==> src/rtl/regfile_scoreboard.sv <==
// regfile_scoreboard: architectural register file with a per-register
// pending-write scoreboard for RAW hazard detection at the read stage.
//
// Optional feature macro: REGFILE_FORWARD_EN
//   defined   -> same-cycle write-through on both read ports; hazard is
//                suppressed for a register whose last pending write lands now
//   undefined -> reads return the pre-write value; hazard clears only once
//                the pending counter has reached zero
//
// Ports:
//   clk, rst              clock, asynchronous active-high reset
//   wb_destination        write-back destination, MSB set = no write
//   wb_result             write-back data
//   wb_backpressure       1 = write-back flowing, 0 = write-back stalled
//   rd_addr0/1            read addresses
//   rd_data0/1            registered read data (1-cycle latency)
//   issue_valid/dest      read stage issues a write to issue_dest
//   issue_ready           pending counter of issue_dest can accept an issue
//   flush                 synchronous clear of all pending counters
//   hazard                a read address has an unresolved pending write
//   stall                 hazard or stalled write-back
module regfile_scoreboard #(
  parameter int unsigned D_SIZE     = 32,
  parameter int unsigned REG_A_SIZE = 3,
  parameter int unsigned PEND_W     = 2
) (
  input  logic                  clk,
  input  logic                  rst,
  input  logic [REG_A_SIZE:0]   wb_destination,
  input  logic [D_SIZE-1:0]     wb_result,
  input  logic                  wb_backpressure,
  input  logic [REG_A_SIZE-1:0] rd_addr0,
  input  logic [REG_A_SIZE-1:0] rd_addr1,
  output logic [D_SIZE-1:0]     rd_data0,
  output logic [D_SIZE-1:0]     rd_data1,
  input  logic                  issue_valid,
  input  logic [REG_A_SIZE-1:0] issue_dest,
  output logic                  issue_ready,
  input  logic                  flush,
  output logic                  hazard,
  output logic                  stall
);

  localparam int unsigned NREG = 2 ** REG_A_SIZE;
  localparam logic [PEND_W-1:0] PEND_MAX = '1;
  localparam logic [PEND_W-1:0] PEND_ONE = PEND_W'(1);

`ifdef REGFILE_FORWARD_EN
  localparam bit FWD = 1'b1;
`else
  localparam bit FWD = 1'b0;
`endif

  logic [D_SIZE-1:0]     regs    [NREG];
  logic [PEND_W-1:0]     pending [NREG];
  logic [NREG-1:0]       inc_vec;
  logic [NREG-1:0]       dec_vec;
  logic                  wr_en;
  logic [REG_A_SIZE-1:0] wr_addr;
  logic                  hz0;
  logic                  hz1;

  assign wr_en   = ~wb_destination[REG_A_SIZE];
  assign wr_addr = wb_destination[REG_A_SIZE-1:0];

  // Decrement: a landing write retires one tracked in-flight destination
  always_comb begin
    dec_vec = '0;
    for (int i = 0; i < NREG; i++) begin
      dec_vec[i] = wr_en && (wr_addr == REG_A_SIZE'(i)) && (pending[i] != '0);
    end
  end

  // A saturated counter still accepts an issue if it is retiring one now
  assign issue_ready = !((pending[issue_dest] == PEND_MAX) && !dec_vec[issue_dest]);

  // Increment: accepted issue to this destination
  always_comb begin
    inc_vec = '0;
    for (int i = 0; i < NREG; i++) begin
      inc_vec[i] = issue_valid && issue_ready && (issue_dest == REG_A_SIZE'(i));
    end
  end

  // Per-port hazard, bypassed only when the last pending write lands now
  always_comb begin
    hz0 = (pending[rd_addr0] != '0) &&
          !(FWD && (pending[rd_addr0] == PEND_ONE) && wr_en && (wr_addr == rd_addr0));
    hz1 = (pending[rd_addr1] != '0) &&
          !(FWD && (pending[rd_addr1] == PEND_ONE) && wr_en && (wr_addr == rd_addr1));
  end

  assign hazard = hz0 | hz1;
  assign stall  = hazard | ~wb_backpressure;

  // Pending counters; flush overrides any same-cycle inc/dec
  always_ff @(posedge clk or posedge rst) begin
    if (rst) begin
      for (int i = 0; i < NREG; i++) pending[i] <= '0;
    end else if (flush) begin
      for (int i = 0; i < NREG; i++) pending[i] <= '0;
    end else begin
      for (int i = 0; i < NREG; i++) begin
        if (inc_vec[i] && !dec_vec[i]) begin
          pending[i] <= pending[i] + PEND_ONE;
        end else if (dec_vec[i] && !inc_vec[i]) begin
          pending[i] <= pending[i] - PEND_ONE;
        end
      end
    end
  end

  // Register file storage; writes are never refused
  always_ff @(posedge clk or posedge rst) begin
    if (rst) begin
      for (int i = 0; i < NREG; i++) regs[i] <= '0;
    end else if (wr_en) begin
      regs[wr_addr] <= wb_result;
    end
  end

  // Registered read ports with optional write-through
  always_ff @(posedge clk or posedge rst) begin
    if (rst) begin
      rd_data0 <= '0;
      rd_data1 <= '0;
    end else begin
      rd_data0 <= (FWD && wr_en && (wr_addr == rd_addr0)) ? wb_result : regs[rd_addr0];
      rd_data1 <= (FWD && wr_en && (wr_addr == rd_addr1)) ? wb_result : regs[rd_addr1];
    end
  end

endmodule

==> config.mk <==
export PLATFORM = ihp-sg13g2
export DESIGN_NAME = regfile_scoreboard
export DESIGN_NICKNAME = d
export VERILOG_FILES = /design/src/rtl/regfile_scoreboard.sv
export SDC_FILE = /design/constraint.sdc
export NUM_CORES = 1
export LEC_CHECK = 0
export BUFFER_PORTS_ARGS = -buffer_cell sg13g2_buf_4
export CAP_MARGIN = 20
export CORE_MARGIN = 20
export CORE_UTILIZATION = 43
export CTS_BUF_LIST = sg13g2_buf_16
export DETAILED_ROUTE_END_ITERATION = 8
export GPL_TIMING_DRIVEN = 0
export PLACE_DENSITY = 0.67
export SYNTH_ARGS = -nofsm -noshare
export SYNTH_HDL_FRONTEND = slang
export SYNTH_SLANG_ARGS = --single-unit
==> constraint.sdc <==
create_clock -name clk -period 20.9 [get_ports clk]
set_clock_uncertainty 0.1 [all_clocks]
set_input_delay 2.09 -clock clk [delete_from_list [all_inputs] [get_ports clk]]
set_output_delay 2.09 -clock clk [all_outputs]
set_load 0.01 [all_outputs]
==> ihp-sg13g2_excerpts/config.mk <==
# Some lines of ihp-sg13g2/config.mk
# A value set with ?= is a default, which the design's own settings replace.
export DONT_USE_CELLS += \
sg13g2_lgcp_1 \
sg13g2_sighold \
sg13g2_slgcp_1 \
sg13g2_dfrbp_2
export IO_PLACER_V ?= Metal2
export IO_PLACER_H ?= Metal3
export CORE_MARGIN ?= 17.5
export PLACE_DENSITY ?= 0.65
export MIN_ROUTING_LAYER    ?= Metal2
export MAX_ROUTING_LAYER    ?= Metal5
==> ihp-sg13g2_excerpts/tech.lef <==
# Some lines of ihp-sg13g2/lef/sg13g2_tech.lef
LAYER Metal1
  TYPE ROUTING ;
  DIRECTION HORIZONTAL ;
  PITCH 0.42 ;
  WIDTH 0.16 ;
END Metal1
LAYER Metal2
  TYPE ROUTING ;
  DIRECTION VERTICAL ;
  PITCH 0.48 ;
  WIDTH 0.20 ;
END Metal2
LAYER Metal3
  TYPE ROUTING ;
  DIRECTION HORIZONTAL ;
  PITCH 0.42 ;
  WIDTH 0.20 ;
END Metal3
LAYER Metal4
  TYPE ROUTING ;
  DIRECTION VERTICAL ;
  PITCH 0.48 ;
  WIDTH 0.20 ;
END Metal4
LAYER Metal5
  TYPE ROUTING ;
  DIRECTION HORIZONTAL ;
  PITCH 0.42 ;
  WIDTH 0.20 ;
END Metal5
# Some lines of ihp-sg13g2/lef/sg13g2_stdcell.lef
SITE CoreSite
  CLASS CORE ;
  SIZE 0.48 BY 3.78 ;
END CoreSite
==> ihp-sg13g2_excerpts/setRC.tcl <==
# Some lines of ihp-sg13g2/setRC.tcl
# kohm/um and pF/um, for estimates until the routed wires are extracted.
set_layer_rc -layer Metal2 -resistance 2.53519E-03 -capacitance 1.69121E-04
set_layer_rc -layer Metal3 -resistance 1.54329E-03 -capacitance 1.82832E-04
set_layer_rc -layer Metal4 -resistance 6.31424E-04 -capacitance 1.66454E-04
set_layer_rc -layer Metal5 -resistance 6.84051E-04 -capacitance 8.57431E-05
set_wire_rc -signal -resistance 2.07259E-03 -capacitance 1.73072E-04
set_wire_rc -clock -resistance 2.48603E-03 -capacitance 1.44812E-04
==> ihp-sg13g2_excerpts/cells.lib <==
/* Excerpt of the cell library that the flow read, with its values unchanged. Cells: for some kinds
   of gate, the type with the most total area after synthesis of the first run. Some cells of the
   worst setup path after layout of the first run are included. Some of that path's arcs have their
   delay table, with only the index points near the path's slews and loads. Of an arc's conditions,
   only those that set its delay on the path are kept. Further tables are examples, with their first
   few index points only. Everything else is left out. */
/* ihp-sg13g2/lib/sg13g2_stdcell_typ_1p20V_25C.lib */
library (sg13g2_stdcell_typ_1p20V_25C) {
  delay_model : table_lookup;
  capacitive_load_unit (1,pf);
  leakage_power_unit : "1pW";
  time_unit : "1ns";
  voltage_unit : "1V";
  nom_temperature : 25;
  nom_voltage : 1.2;
  operating_conditions (sg13g2_stdcell_typ_1p20V_25C) {
    process : 1;
    temperature : 25;
    voltage : 1.2;
  }
  power_lut_template (POWER_7x7ds1) {
    variable_1 : input_transition_time;
    variable_2 : total_output_net_capacitance;
  }
  lu_table_template (TIMING_DELAY_7x7ds1) {
    variable_1 : input_net_transition;
    variable_2 : total_output_net_capacitance;
  }
  power_lut_template (passive_POWER_7x1ds1) {
    variable_1 : input_transition_time;
  }
  cell (sg13g2_buf_1) {
    area : 7.2576;
    cell_leakage_power : 110.317;
    pin (X) {
      direction : "output";
      function : "A";
      timing () {
        related_pin : "A";
        timing_sense : positive_unate;
        timing_type : combinational;
        cell_rise (TIMING_DELAY_7x7ds1) {
          index_1 ("0.0186, 0.0966, 0.174, 0.3294, 0.6408");
          index_2 ("0.0234, 0.039, 0.0648, 0.108");
          values ( \
            "0.115315, 0.158891, 0.230819, 0.350969", \
            "0.149228, 0.192875, 0.26469, 0.385024", \
            "0.170779, 0.214343, 0.286279, 0.406452", \
            "0.202704, 0.246186, 0.317797, 0.437829", \
            "0.249008, 0.292117, 0.363637, 0.483223" \
          );
        }
      }
    }
    pin (A) {
      direction : "input";
      capacitance : 0.00226339;
      rise_capacitance : 0.00229273;
      fall_capacitance : 0.00223405;
    }
  }
  cell (sg13g2_buf_2) {
    area : 9.072;
    pin (X) {
      direction : "output";
      function : "A";
      timing () {
        related_pin : "A";
        timing_sense : positive_unate;
        timing_type : combinational;
        cell_rise (TIMING_DELAY_7x7ds1) {
          index_1 ("0.0186, 0.0966, 0.174");
          index_2 ("0.001, 0.0468, 0.078");
          values ( \
            "0.0560683, 0.126202, 0.169967", \
            "0.0935084, 0.164723, 0.20844", \
            "0.117733, 0.190429, 0.234213" \
          );
        }
      }
    }
    pin (A) {
      direction : "input";
      capacitance : 0.00261926;
      rise_capacitance : 0.002663;
      fall_capacitance : 0.00257552;
    }
  }
  cell (sg13g2_buf_4) {
    area : 14.5152;
    pin (X) {
      direction : "output";
      function : "A";
      timing () {
        related_pin : "A";
        timing_sense : positive_unate;
        timing_type : combinational;
        cell_rise (TIMING_DELAY_7x7ds1) {
          index_1 ("0.0186, 0.0966");
          index_2 ("0.001, 0.0936, 0.156");
          values ( \
            "0.0708627, 0.146472, 0.190494", \
            "0.112562, 0.189354, 0.233147" \
          );
        }
      }
    }
    pin (A) {
      direction : "input";
      capacitance : 0.00370215;
      rise_capacitance : 0.0038592;
      fall_capacitance : 0.00354511;
    }
  }
  cell (sg13g2_dfrbpq_1) {
    area : 48.9888;
    cell_leakage_power : 510.516;
    pin (Q) {
      direction : "output";
      function : "IQ";
    }
    pin (CLK) {
      direction : "input";
      capacitance : 0.00276968;
      rise_capacitance : 0.00296935;
      fall_capacitance : 0.00253673;
      internal_power () {
        rise_power (passive_POWER_7x1ds1) {
          index_1 ("0.0186, 0.0966");
          values ( \
            "0.0110468, 0.0106605" \
          );
        }
      }
    }
    pin (D) {
      direction : "input";
      capacitance : 0.00141962;
      rise_capacitance : 0.00140953;
      fall_capacitance : 0.00142972;
    }
    pin (RESET_B) {
      direction : "input";
      capacitance : 0.00508666;
      rise_capacitance : 0.00509659;
      fall_capacitance : 0.00507838;
    }
    ff (IQ,IQN) {
      clear : "RESET_B'";
      clocked_on : "CLK";
      next_state : "D";
    }
  }
  cell (sg13g2_mux2_1) {
    area : 18.144;
    cell_leakage_power : 246.339;
    pin (X) {
      direction : "output";
      function : "(!S*A0)+(S*A1)";
      timing () {
        related_pin : "S";
        timing_sense : negative_unate;
        timing_type : combinational;
        when : "(A0 * !A1)";
        cell_fall (TIMING_DELAY_7x7ds1) {
          index_1 ("0.3294, 0.6408");
          index_2 ("0.001, 0.0234");
          values ( \
            "0.223782, 0.289763", \
            "0.268417, 0.334422" \
          );
        }
      }
      internal_power () {
        related_pin : "S";
        rise_power (POWER_7x7ds1) {
          index_1 ("0.0186, 0.0966");
          index_2 ("0.001, 0.0234");
          values ( \
            "0.00907677, 0.00945737", \
            "0.00898543, 0.00934673" \
          );
        }
      }
    }
    pin (A0) {
      direction : "input";
      capacitance : 0.00278055;
      rise_capacitance : 0.00282301;
      fall_capacitance : 0.00273808;
    }
    pin (A1) {
      direction : "input";
      capacitance : 0.00288461;
      rise_capacitance : 0.0029269;
      fall_capacitance : 0.00284232;
    }
    pin (S) {
      direction : "input";
      capacitance : 0.00505031;
      rise_capacitance : 0.00509659;
      fall_capacitance : 0.00500403;
    }
  }
  cell (sg13g2_nand3_1) {
    area : 9.072;
    pin (Y) {
      direction : "output";
      function : "!(A*B*C)";
      timing () {
        related_pin : "B";
        timing_sense : negative_unate;
        timing_type : combinational;
        cell_rise (TIMING_DELAY_7x7ds1) {
          index_1 ("0.0186, 0.0966, 0.174");
          index_2 ("0.001, 0.0234, 0.039");
          values ( \
            "0.0295372, 0.0930953, 0.136422", \
            "0.057047, 0.136423, 0.18092", \
            "0.0721303, 0.171405, 0.220565" \
          );
        }
      }
    }
    pin (A) {
      direction : "input";
      capacitance : 0.00287977;
      rise_capacitance : 0.00291574;
      fall_capacitance : 0.0028438;
    }
    pin (B) {
      direction : "input";
      capacitance : 0.00300949;
      rise_capacitance : 0.00311491;
      fall_capacitance : 0.00290407;
    }
    pin (C) {
      direction : "input";
      capacitance : 0.00297917;
      rise_capacitance : 0.00310025;
      fall_capacitance : 0.00285809;
    }
  }
}
# Yosys cells after proc, flatten, opt, wreduce, memory -nomap -nowiden
# Cells that the tools add are included.
# Widths: inputs -> output; s select.
word_totals:
  ramBits: 0
  in_bits: 50
  latch_bits: 0
  ff_bits: 336
  out_inout_bits: 67
  mem_bits_ro: 0
  memories: 0
classes:
  order_cmp: 6
  add_sub_neg: 16
  eq_ne: 15
  n_div: 0
  mux: 37
  n_mul: 0
  shifts: 0
  reduce_logical: 81
  bitwise: 8
ops:
  columns: ["cell", "n"]
  rows:
  - ["$bwmux 256", 1]
  - ["$bmux 32 s3", 2]
  - ["$mux 32", 5]
  - ["$demux 32 s3", 1]
  - ["$mux 2", 22]
  - ["$logic_and 1x1->1", 43]
  - ["$eq 3x3->1 const B", 8]
  - ["$reduce_bool 3->1", 8]
  - ["$reduce_bool 2->1", 10]
  - ["$bmux 2 s3", 3]
  - ["$logic_not 1->1", 18]
  - ["$add 2x1->2 const B", 8]
  - ["$ge 4x4->1 const B", 4]
  - ["$mux 16", 1]
  - ["$not 3->4", 4]
  - ["$sub 2x1->2 const B", 8]
  - ["$eq 3x2->1 const B", 4]
  - ["$eq 3x1->1 const B", 2]
  - ["$logic_not 3->1", 2]
  - ["$lt 3x4->1 const B", 1]
  - ["$lt 4x1->1 const B", 1]
  - ["$bmux 1 s3", 1]
  - ["$eq 2x2->1 const B", 1]
  - ["$not 1->1", 2]
  - ["2 further kinds", 3]

# Depth between registers and ports, before layout
# Gate-level depths: netlist of the first run.
logic_depth:
  depth_word: 15
  mapped_depth: 8
  ltp_nobuf: 6

# Worst setup path after synthesis of the first run
# No wires, ideal clock.
synth_timing:
  path_kind: "input to output"
  start: "input wb_destination[0]"
  end: "output issue_ready"
  t_arrival_ps: 2800
  path_stages: 8
  setup_slack_ps: 15910
  n_path_buf: 2
  path_cell_list: "buf_8 > nor4_1 > buf_2 > nor2b_1 > nand2_1 > o21ai_1 > mux2_1 > a21oi_1"
synth_via:
  elab_chain_len: 8
  elab_cells_between_ends: 29
  cone_classes: "7 x eq/ne; 2 x mux; 20 x reduce/logical"
synth_lines:
  columns: ["element", "line", "source"]
  rows:
  - ["start: declaration", "29", "input logic [REG_A_SIZE:0] wb_destination,"]
  - ["$eq 3x1->1, or another cell as far along", "70", "dec_vec[i] = wr_en && (wr_addr == REG_A_SIZE'(i)) && (pending[i] != '0);"]
  - ["$logic_and 1x1->1 (2 in series)", "70", null]
  - ["$bmux 1 s3 (*)", "75", "assign issue_ready = !((pending[issue_dest] == PEND_MAX) && !dec_vec[issue_dest]);"]
  - ["$mux 1 (not written as such) (*)", "75", null]
  - ["$logic_not 1->1 (*)", "75", null]
  - ["$logic_and 1x1->1 (*)", "75", null]
  - ["$logic_not 1->1 (*)", "75", null]
  - ["end: declaration", "38", "output logic issue_ready,"]
# Mark *: on every way between the ends. The rest lies on a longest branch, timed or not. The select of a mux whose other input is x is not followed.

# Worst setup path in the final report of the first run
layout_timing:
  start: "input rd_addr1[2]"
  end: "output stall"
layout_via:
  elab_chain_len: 7
layout_lines:
  columns: ["element", "line", "source"]
  rows:
  - ["start: declaration", "33", "input logic [REG_A_SIZE-1:0] rd_addr1,"]
  - ["$not 3->4 (not written as such)", "89", "hz1 = (pending[rd_addr1] != '0) &&"]
  - ["$bmux 2 s3", "89", null]
  - ["$mux 2 (not written as such) (2 in series)", "89", null]
  - ["$reduce_bool 2->1", "89", null]
  - ["$or 1x1->1", "93", "assign hazard = hz0 | hz1;"]
  - ["$or 1x1->1", "94", "assign stall = hazard | ~wb_backpressure;"]
  - ["end: declaration", "41", "output logic stall"]
# No other way between the ends. The select of a mux whose other input is x is not followed.

# Cells and area after synthesis of the first run, for the excerpt's cell types
synth_cell_usage:
  columns: ["cell", "n", "total_area_um2"]
  rows:
  - ["dfrbpq_1", 336, 16460.2]
  - ["mux2_1", 327, 5933.1]
  - ["buf_1", 64, 464.5]
  - ["buf_2", 42, 381.0]
  - ["nand3_1", 8, 72.6]
  - ["buf_4", 4, 58.1]
  - ["types not in the excerpt (21)", 291, 6495.5]
  - ["all cells", 1072, 29864.9]

# Slew, load and delay along the final worst setup path of the first run
# Loads are pin plus wire capacitance. Wire resistance can move a delay away from a plain table lookup.
layout_path_start:
  path_kind: "input to output"
  port_arrival_ns: 2.0900
layout_path_arcs:
  columns: ["cell", "arc", "edge_in_out", "wire_delay_in_ns", "input_transition_ns", "fanout", "output_load_pF", "cell_delay_ns", "t_out_ns"]
  rows:
  - ["buf_2", "A->X", "rise->rise", 0.0003, 0.0005, 3, 0.0243, 0.0828, 2.1730]
  - ["buf_1", "A->X", "rise->rise", 0.0002, 0.0585, 8, 0.0754, 0.2763, 2.4495]
  - ["buf_1", "A->X", "rise->rise", 0.0021, 0.3101, 3, 0.0362, 0.2340, 2.6856]
  - ["buf_1", "A->X", "rise->rise", 0.0002, 0.1542, 8, 0.1003, 0.3754, 3.0612]
  - ["mux2_1", "S->X", "rise->fall", 0.0003, 0.4093, 2, 0.0192, 0.2885, 3.3501]
  - ["nand3_1", "B->Y", "fall->rise", 0.0006, 0.0839, 1, 0.0048, 0.0655, 3.4161]
  - ["buf_4", "A->X", "rise->rise", 0.0000, 0.0485, 1, 0.0124, 0.0962, 3.5124]
layout_capture:
  t_arrival_ns: 3.5125
  required_ns: 18.7100
  setup_slack_ns: 15.1975

==> out/results.ini, run 1 <==
[clocking]
hold_buffers=0
clk_latency_ns=0.28
cts_tree=built
clock-sinks=336
post-cts-setup-buffer-count=0
cts_resized=0
root_buffer=buf_16
cts_max_level=3
numCtsBuffers=51
clockBufferDepth=3
clk_pin_slew_worst_paths_ns=0.02

[yosys]
syn_inst=1072
synth_area_leaders=dfrbpq_1, mux2_1, mux4_1
synth.distinct_cells=27
synth_area_mm2=0.0299
avgSynthCellArea_um2=27.9
ys_seq_elements=336
ys.warnings.count=1
synth_top_cells_by_count=dfrbpq_1, mux2_1, mux4_1
ys_seq_area_share_pct=55.1
yosysMostFrequentCell=dfrbpq_1
yosys.area.top_type_share_pct=55.1
synth_top_area_cell=dfrbpq_1
syn-num-nets=1122
ys.flop_type=dfrbpq_1

[global_routing]
grt-ovfl-total=0
grt_pass1_vias=10900
track_usage_pct=8.99
antenna_found_initial=0
grt_pass1_wl_mm=92.7
grt_start_max_net_pins=9

[pwr]
ir_worst_vdd_mv=0.494
p_leak_nw=2430
power.density_mw_per_mm2=57.0

[die]
taps=0
die_area_mm2=0.0921
dieWidth_um=304
core.rowCount=69
start_util_pct=43.5
core_area_mm2=0.0686
ioPinCount=117
die_y_um=304

[route]
via_per_inst=7.47
routed_wl_mm=64.2
metal2_length_mm=32.6
ant_nets=0
drc=0
metal3_length_mm=29.9
wl_metal4_mm=1.72
drt_iter0_markers=449
firstDrtPassIters=5
topRoutingLayerUsed=Metal4
vias=9948
post_drt_wl_per_cell_um=48.2

[worst_setup_path]
end_kind=output pin
critPathMostFrequentCell=buf_1
worst-path-max-fanout=8
crit_type=input pin to output pin
worstPathCellList=buf_2 -> buf_1 -> buf_1 -> buf_1 -> mux2_1 -> nand3_1 -> buf_4
cp.arrival_ns=3.51
slowest_stage=buf_1
r2r_slack_ns=19.47
max_stage_delay_ns=0.38
start_kind=input pin
critPathRequiredTime_ns=18.71

[finish]
final_nets=1377
antennaDiodeCount=0
fin_util_pct=50.2
final_layout_size_suffix_gt1_share_pct=14.2
fillCellCount=3495
areaGrowthSynthToFinish_pct=15.4

[timing]
worst_pin_slew_ns=0.533
fin_crit_sh_pct=27.3
slew_viol_final=0
drv_fanout=0
setup_violations=0
max_freq_mhz=175
tns_ns=0
hold_viol=0
rsz0062_at_grt=false
slew_headroom_pct=78.7
min_period_ns=5.70

[job]
maxCapViolCount=0

[placement]
dp_hpwl_mm=47.7
globalplace.congestion=0.520
io_buffers=75

[worst_hold_path]
hp-class=flip-flop to flip-flop

[run_status]
status=finished, final reports clean

-- per-stage QoR --
stage	setup WS (ns)	power [mW]	hold WS [ns]	cells	area, um^2
2_1_floorplan	12.84	1.29	0.208	1072	29900
3_3_place_gp	10.49	1.39	0.218	1147	31000
3_5_place_dp	15.20	1.37	0.222	1274	31900
4_1_cts	15.20	1.97	0.229	1331	34500
5_1_grt	15.13	2.02	0.237	1331	34500
6_report	15.20	1.96	0.227	1331	34500
-- where the power goes --
| part | internal, mW | switching, mW |
|---|---|---|
| clock network | 0.396 | 0.200 |
| registers | 1.05 | 0.0597 |
| logic | 0.166 | 0.0901 |
-- layout make-up --
cell class | instances | area, um^2 | share of cell area [%]
Buffer | 117 | 1070 | 3.10
Inverter | 11 | 59.9 | 0.174
Multi-Input combinational cell | 608 | 12300 | 35.6
Timing Repair Buffer | 202 | 2010 | 5.83
Sequential cell | 336 | 16500 | 47.8
Clock buffer | 57 | 2590 | 7.50
-- layer usage --
layer / track usage [%] / vias to the layer above
Metal5: 0 / -
Metal4: 0.291 / 0
Metal3: 15.0 / 179
Metal2: 21.3 / 4841
Metal1: - / 4928
-- final timing paths --
| kind | startpoint | endpoint | depth (start not counted) |
|---|---|---|---|
| hold reg to reg | regs[188] | regs[188] | 1 |
| setup / recovery | rd_addr1[2] | stall | 7 |
| max in group asynchronous | rst | rd_data0[21] | 7 |
| setup reg to reg | pending[4] | pending[5] | 7 |
| min in group asynchronous | rst | regs[73] | 4 |
| hold / removal | regs[188] | regs[188] | 1 |
-- flip-flops by register name, summed over array words and instances (netlist names) --
name,flops
regs,256
pending,16
rd_data1,32
rd_data0,32
-- worst max-delay path: cells and delay by family --
kind,cells,cell delay [ns]
mux,1,0.29
simple gates,1,0.07
buf+inv,5,1.07
-- cell usage in the layout (no fill, tap or decap), types with 8 or more instances in the layout --
cell type / Yosys / routed
nand2_1: 21 / 21
nor2_1: 31 / 31
nor3_1: 12 / 12
buf_1: 64 / 191
dfrbpq_1: 336 / 336
nor2b_1: 9 / 9
inv_1: 11 / 11
buf_4: 4 / 79
buf_2: 42 / 42
mux2_1: 327 / 327
o21ai_1: 19 / 19
mux4_1: 132 / 132
nand3_1: 8 / 8
buf_16: 0 / 57
a21oi_1: 13 / 13
nand2b_1: 9 / 9
-- logic make-up (layout without fill, tap and decap cells) --
group,Yosys count,in the layout,share of synthesized area [%]
flops,336,336,55.1
mux,459,459,36.7
simple gates,113,113,3.26
compound gates,36,36,1.14
buf+inv,128,387,3.78
Note: power is estimated with default switching activity, not from simulation.
==> run 2, diff against run 1 <==
--- a/config.mk
+++ b/config.mk
@@ -12,7 +12,7 @@
 export CTS_BUF_LIST = sg13g2_buf_16
 export DETAILED_ROUTE_END_ITERATION = 8
 export GPL_TIMING_DRIVEN = 0
-export PLACE_DENSITY = 0.67
+export PLACE_DENSITY = 0.69
 export SYNTH_ARGS = -nofsm -noshare
 export SYNTH_HDL_FRONTEND = slang
 export SYNTH_SLANG_ARGS = --single-unit
==> constraint.sdc (replaced) <==
create_clock -name clk -period 4.9 [get_ports clk]
set_clock_uncertainty 0.1 [all_clocks]
set_input_delay 0.49 -clock clk [delete_from_list [all_inputs] [get_ports clk]]
set_output_delay 0.49 -clock clk [all_outputs]
set_load 0.01 [all_outputs]
==> run 2 against run 1 <==
  * Final cell count about the same
  * Cell area about the same
  * Clock power increased to 4.2 times the previous value
  * Global-route usage decreased by 0.12 points
  * Power increased to 4.3 times the previous value
  * Sequential power increased to 4.3 times the previous value
  * Sequential cell count unchanged
==> out/results.ini, run 2 (synthesized netlist as in run 1, its figures left out) <==
[timing]
slew_viol_final=0
slew_headroom_pct=76.7
drv_fanout=0
setup_violations=0
hold_viol=0
rsz0062_at_grt=false
fin_crit_sh_pct=51.6
min_period_ns=2.53
max_freq_mhz=395
worst_pin_slew_ns=0.584
whs_ns=0.227

[pwr]
power.density_mw_per_mm2=242
ir_worst_vdd_mv=2.05
p_leak_nw=2430
p_total_mw=8.35

[global_routing]
track_usage_pct=8.86
grt_pass1_vias=11000
grt_pass1_wl_mm=91.8
grt-ovfl-total=0
grt_start_max_net_pins=9
antenna_found_initial=0

[finish]
final_nets=1376
largest_reg_flops=256
top_register=regs
layout_commonest_cell=dfrbpq_1
areaGrowthSynthToFinish_pct=15.4
layout_common_cells=dfrbpq_1, mux2_1, buf_1
antennaDiodeCount=0
final_layout_size_suffix_gt1_share_pct=14.3
largestRegisters=regs x256, rd_data0 x32, rd_data1 x32

[clocking]
clockBufferDepth=3
clk_latency_ns=0.28
clk_pin_slew_worst_paths_ns=0.02
clock-sinks=336
cts_resized=0
root_buffer=buf_16
cts_max_level=3
numCtsBuffers=51
hold_buffers=0
cts_tree=built
post-cts-setup-buffer-count=0

[die]
core.rowCount=69
ioPinCount=117
dieWidth_um=304
die_area_mm2=0.0921
taps=0
start_util_pct=43.5
die_y_um=304
core_area_mm2=0.0686

[worst_setup_path]
crit_type=input pin to output pin
rr_startpoint=pending[4]
cp.arrival_ns=1.94
critPathRequiredTime_ns=4.31
worstPathCellList=buf_2 -> buf_1 -> buf_1 -> buf_1 -> mux2_1 -> nand3_1 -> buf_4
slowest_stage=buf_1
worstReg2RegEnd=pending[5]
r2r_slack_ns=3.51
critPathMostFrequentCell=buf_1
reg2regPathDepth=7
crit_family=buffers and inverters
end_kind=output pin
path_buf_inv=5
start_kind=input pin
worst-path-max-fanout=8
max_stage_delay_ns=0.39

[route]
ant_nets=0
vias=9902
firstDrtPassIters=5
drc=0
via_per_inst=7.45
routed_wl_mm=63.0
drt_iter0_markers=556
post_drt_wl_per_cell_um=47.4

[worst_hold_path]
hp-class=flip-flop to flip-flop
min_to=regs[223]
hp-start=regs[223]
whs_path_depth=1

[placement]
dp_hpwl_mm=47.2
io_buffers=75
globalplace.congestion=0.522

[run_status]
status=finished, final reports clean

[job]
maxCapViolCount=0

-- run 2: cell types whose count changed in the layout (fill, tap and decap cells not counted) --
cell / before / now
buf_1: 191 / 190
inv_2: 0 / 1
inv_1: 11 / 10
-- run 2: routing by layer --
metal | GRT usage, % | vias to the layer above | wire length (um) | part of all wire (%)
Metal1 | - | 4922 | - | -
Metal5 | 0 | - | 54 | 0.086
Metal2 | 20.8 | 4834 | 32200 | 51
Metal4 | 0.258 | 4 | 1090 | 1.7
Metal3 | 15.0 | 142 | 29700 | 47
-- run 2: metrics by stage --
stage / cell area (um^2) / TNS (ns) / setup slack (ns) / utilization, % / std cells
2_1_floorplan: 29900 / 0 / 1.25 / - / 1072
3_3_place_gp: 31000 / -3.03 / -0.0637 / 45.1 / 1147
3_5_place_dp: 31900 / 0 / 2.36 / 46.5 / 1273
4_1_cts: 34500 / 0 / 2.36 / 50.2 / 1330
5_1_grt: 34500 / 0 / 2.29 / 50.2 / 1330
6_report: 34500 / 0 / 2.37 / 50.2 / 1330
-- run 2: how the worst max path moves through the flow --
stage | to | from | depth (start not counted)
finish | stall | rd_addr1[2] | 7
global route | stall | rd_addr1[2] | 7
CTS | stall | rd_addr1[2] | 7
detailed placement | stall | rd_addr1[2] | 7
global placement | rd_data0[28] | rst | 2
floorplan | pending[0] | rst | 1
-- run 2: area by class of cell --
cell class                      count  area (um^2)
Timing Repair Buffer              201         2000
Sequential cell                   336        16500
Clock buffer                       57         2590
Inverter                           11         61.7
Fill cell                        3504        34200
Buffer                            117         1070
Multi-Input combinational cell    608        12300
-- run 2: where the power goes --
group / switching (mW) / internal (mW)
sequential: 0.248 / 4.48
combinational: 0.389 / 0.710
clock: 0.839 / 1.69
total: 1.48 / 6.87
==> run 3, diff against run 2 <==
==> constraint.sdc (replaced) <==
create_clock -name clk -period 2.2 [get_ports clk]
set_clock_uncertainty 0.1 [all_clocks]
set_input_delay 0.22 -clock clk [delete_from_list [all_inputs] [get_ports clk]]
set_output_delay 0.22 -clock clk [all_outputs]
set_load 0.01 [all_outputs]
==> run 3 against run 2 <==
  * Cell area hardly changed
  * Global-route usage shrank 0.16 points
  * Critical endpoint is now rd_data1[2]
  * Combinational power is 120% higher
  * Worst setup slack worse by 2.2 ns
  * Largest power group unchanged
  * Clock power increased by 120%
  * Count of clock-buffer cells in the layout is the same
  * Die area unchanged
  * Sequential cell count stayed put
  * First-iteration DRC count is 31% lower
  * Largest cell class unchanged
  * Hold slack got worse by 0.091 ns
==> out/results.ini, run 3 (synthesized netlist as in run 1, its figures left out) <==
[clocking]
clock-sinks=336
hold_buffers=0
post-cts-setup-buffer-count=0
cts_tree=built
numCtsBuffers=51
clockBufferDepth=3
clk_pin_slew_worst_paths_ns=0.03
clk_latency_ns=0.27
root_buffer=buf_16
cts_resized=0
cts_max_level=3

[timing]
worst_slack_ns=0.155
min_period_ns=2.05
setup_violations=0
slew_headroom_pct=77.4
slew_viol_final=0
whs_ns=0.136
tns_ns=0
drv_fanout=0
worst_pin_slew_ns=0.567
hold_viol=0
fin_crit_sh_pct=93.0
max_freq_mhz=489
rsz0062_at_grt=false

[global_routing]
grt_pass1_wl_mm=90.6
grt_start_max_net_pins=9
antenna_found_initial=0
grt-ovfl-total=0
track_usage_pct=8.71
grt_pass1_vias=10800

[die]
die_y_um=304
dieWidth_um=304
ioPinCount=117
core.rowCount=69
die_area_mm2=0.0921
taps=0
core_area_mm2=0.0686
start_util_pct=43.5

[pwr]
p_seq_share_pct=56.6
pwr-share-clk_pct=30.3
switchingPower_mw=3.29
p_leak_nw=2430
switching_share_pct=17.7
power.internal_mw=15.3
combPwrFrac_pct=13.1
ir_worst_vdd_mv=6.87
power.density_mw_per_mm2=540

[finish]
final_layout_size_suffix_gt1_share_pct=14.3
largestRegisters=regs x256, rd_data0 x32, rd_data1 x32
final_nets=1375
antennaDiodeCount=0
areaGrowthSynthToFinish_pct=15.4
largest_reg_flops=256
top_register=regs
layout_commonest_cell=dfrbpq_1
layout_common_cells=dfrbpq_1, mux2_1, buf_1

[placement]
dp_slack_ns=-0.103
dp_hpwl_mm=45.5
io_buffers=75
globalplace.congestion=0.518

[worst_hold_path]
min_to=pending[4]
hp-class=input pin to flip-flop
hp-start=flush
whs_path_depth=3

[route]
ant_nets=0
drc=0
firstDrtPassIters=4
vias=9762
drt_iter0_markers=382
via_per_inst=7.35
post_drt_wl_per_cell_um=46.8
routed_wl_mm=62.3

[worst_setup_path]
crit_type=input pin to flip-flop
cp.arrival_ns=2.09
end_kind=flip-flop
r2r_slack_ns=0.80
critPathRequiredTime_ns=2.24
start_kind=input pin
reg2regPathDepth=7
worstReg2RegEnd=pending[1]
rr_startpoint=pending[4]
worst-path-max-fanout=8

[job]
maxCapViolCount=0

[run_status]
status=finished, final reports clean

run 3: cell types whose count changed in the layout (fill, tap and decap cells not counted):
| cell | previous run | this run |
|---|---|---|
| inv_4 | 0 | 1 |
| buf_1 | 190 | 189 |
| inv_2 | 1 | 0 |
run 3: worst max-delay path: stages:
cell and delay, ns:
buf_1 0.13, buf_2 0.17, buf_1 0.35, buf_4 0.24
buf_1 0.46, mux4_1 0.35, mux2_1 0.16
run 3: routing by layer:
metal / part of all wire, % / routed length, um / GRT usage [%]
Metal4: 1.6 / 979 / 0.152
Metal2: 52 / 32200 / 20.6
Metal5: 0 / 0 / 0
Metal3: 47 / 29000 / 14.6
run 3: worst max-delay path by stage:
stage,start,to,slack (ns)
2_1_floorplan,rst,pending[0],0.21
3_3_place_gp,rst,rd_data1[25],-0.55
3_5_place_dp,rd_addr1[0],rd_data1[2],-0.10
4_1_cts,rd_addr1[0],rd_data1[28],0.20
5_1_grt,rd_addr1[0],rd_data1[2],0.14
6_report,rd_addr1[0],rd_data1[2],0.15
run 3: final cells by class:
type                    instances  area [um^2]
multi-input cells             608        12300
fillers                      3502        34200
repair buffers                200         2000
inverters                      11         65.3
flip-flops and latches        336        16500
plain buffers                 117         1070
clock buffers                  57         2590
run 3: metrics by stage:
stage,std cells,cell area (um^2),total power [mW],util (%)
detailed placement,1272,31900,13.0,46.4
CTS,1329,34500,18.6,50.2
global route,1329,34500,19.1,50.2
global placement,1147,31000,12.9,45.1
finish,1329,34500,18.6,50.2
floorplan,1072,29900,12.1,-
run 3: power groups by stage:
stage,combinational [mW],clock [mW],sequential (mW)
finish,2.44,5.64,10.5
global route,2.62,5.86,10.6
CTS,2.48,5.64,10.5
detailed placement,2.46,0,10.6
global placement,2.37,0,10.6
floorplan,1.56,0,10.5
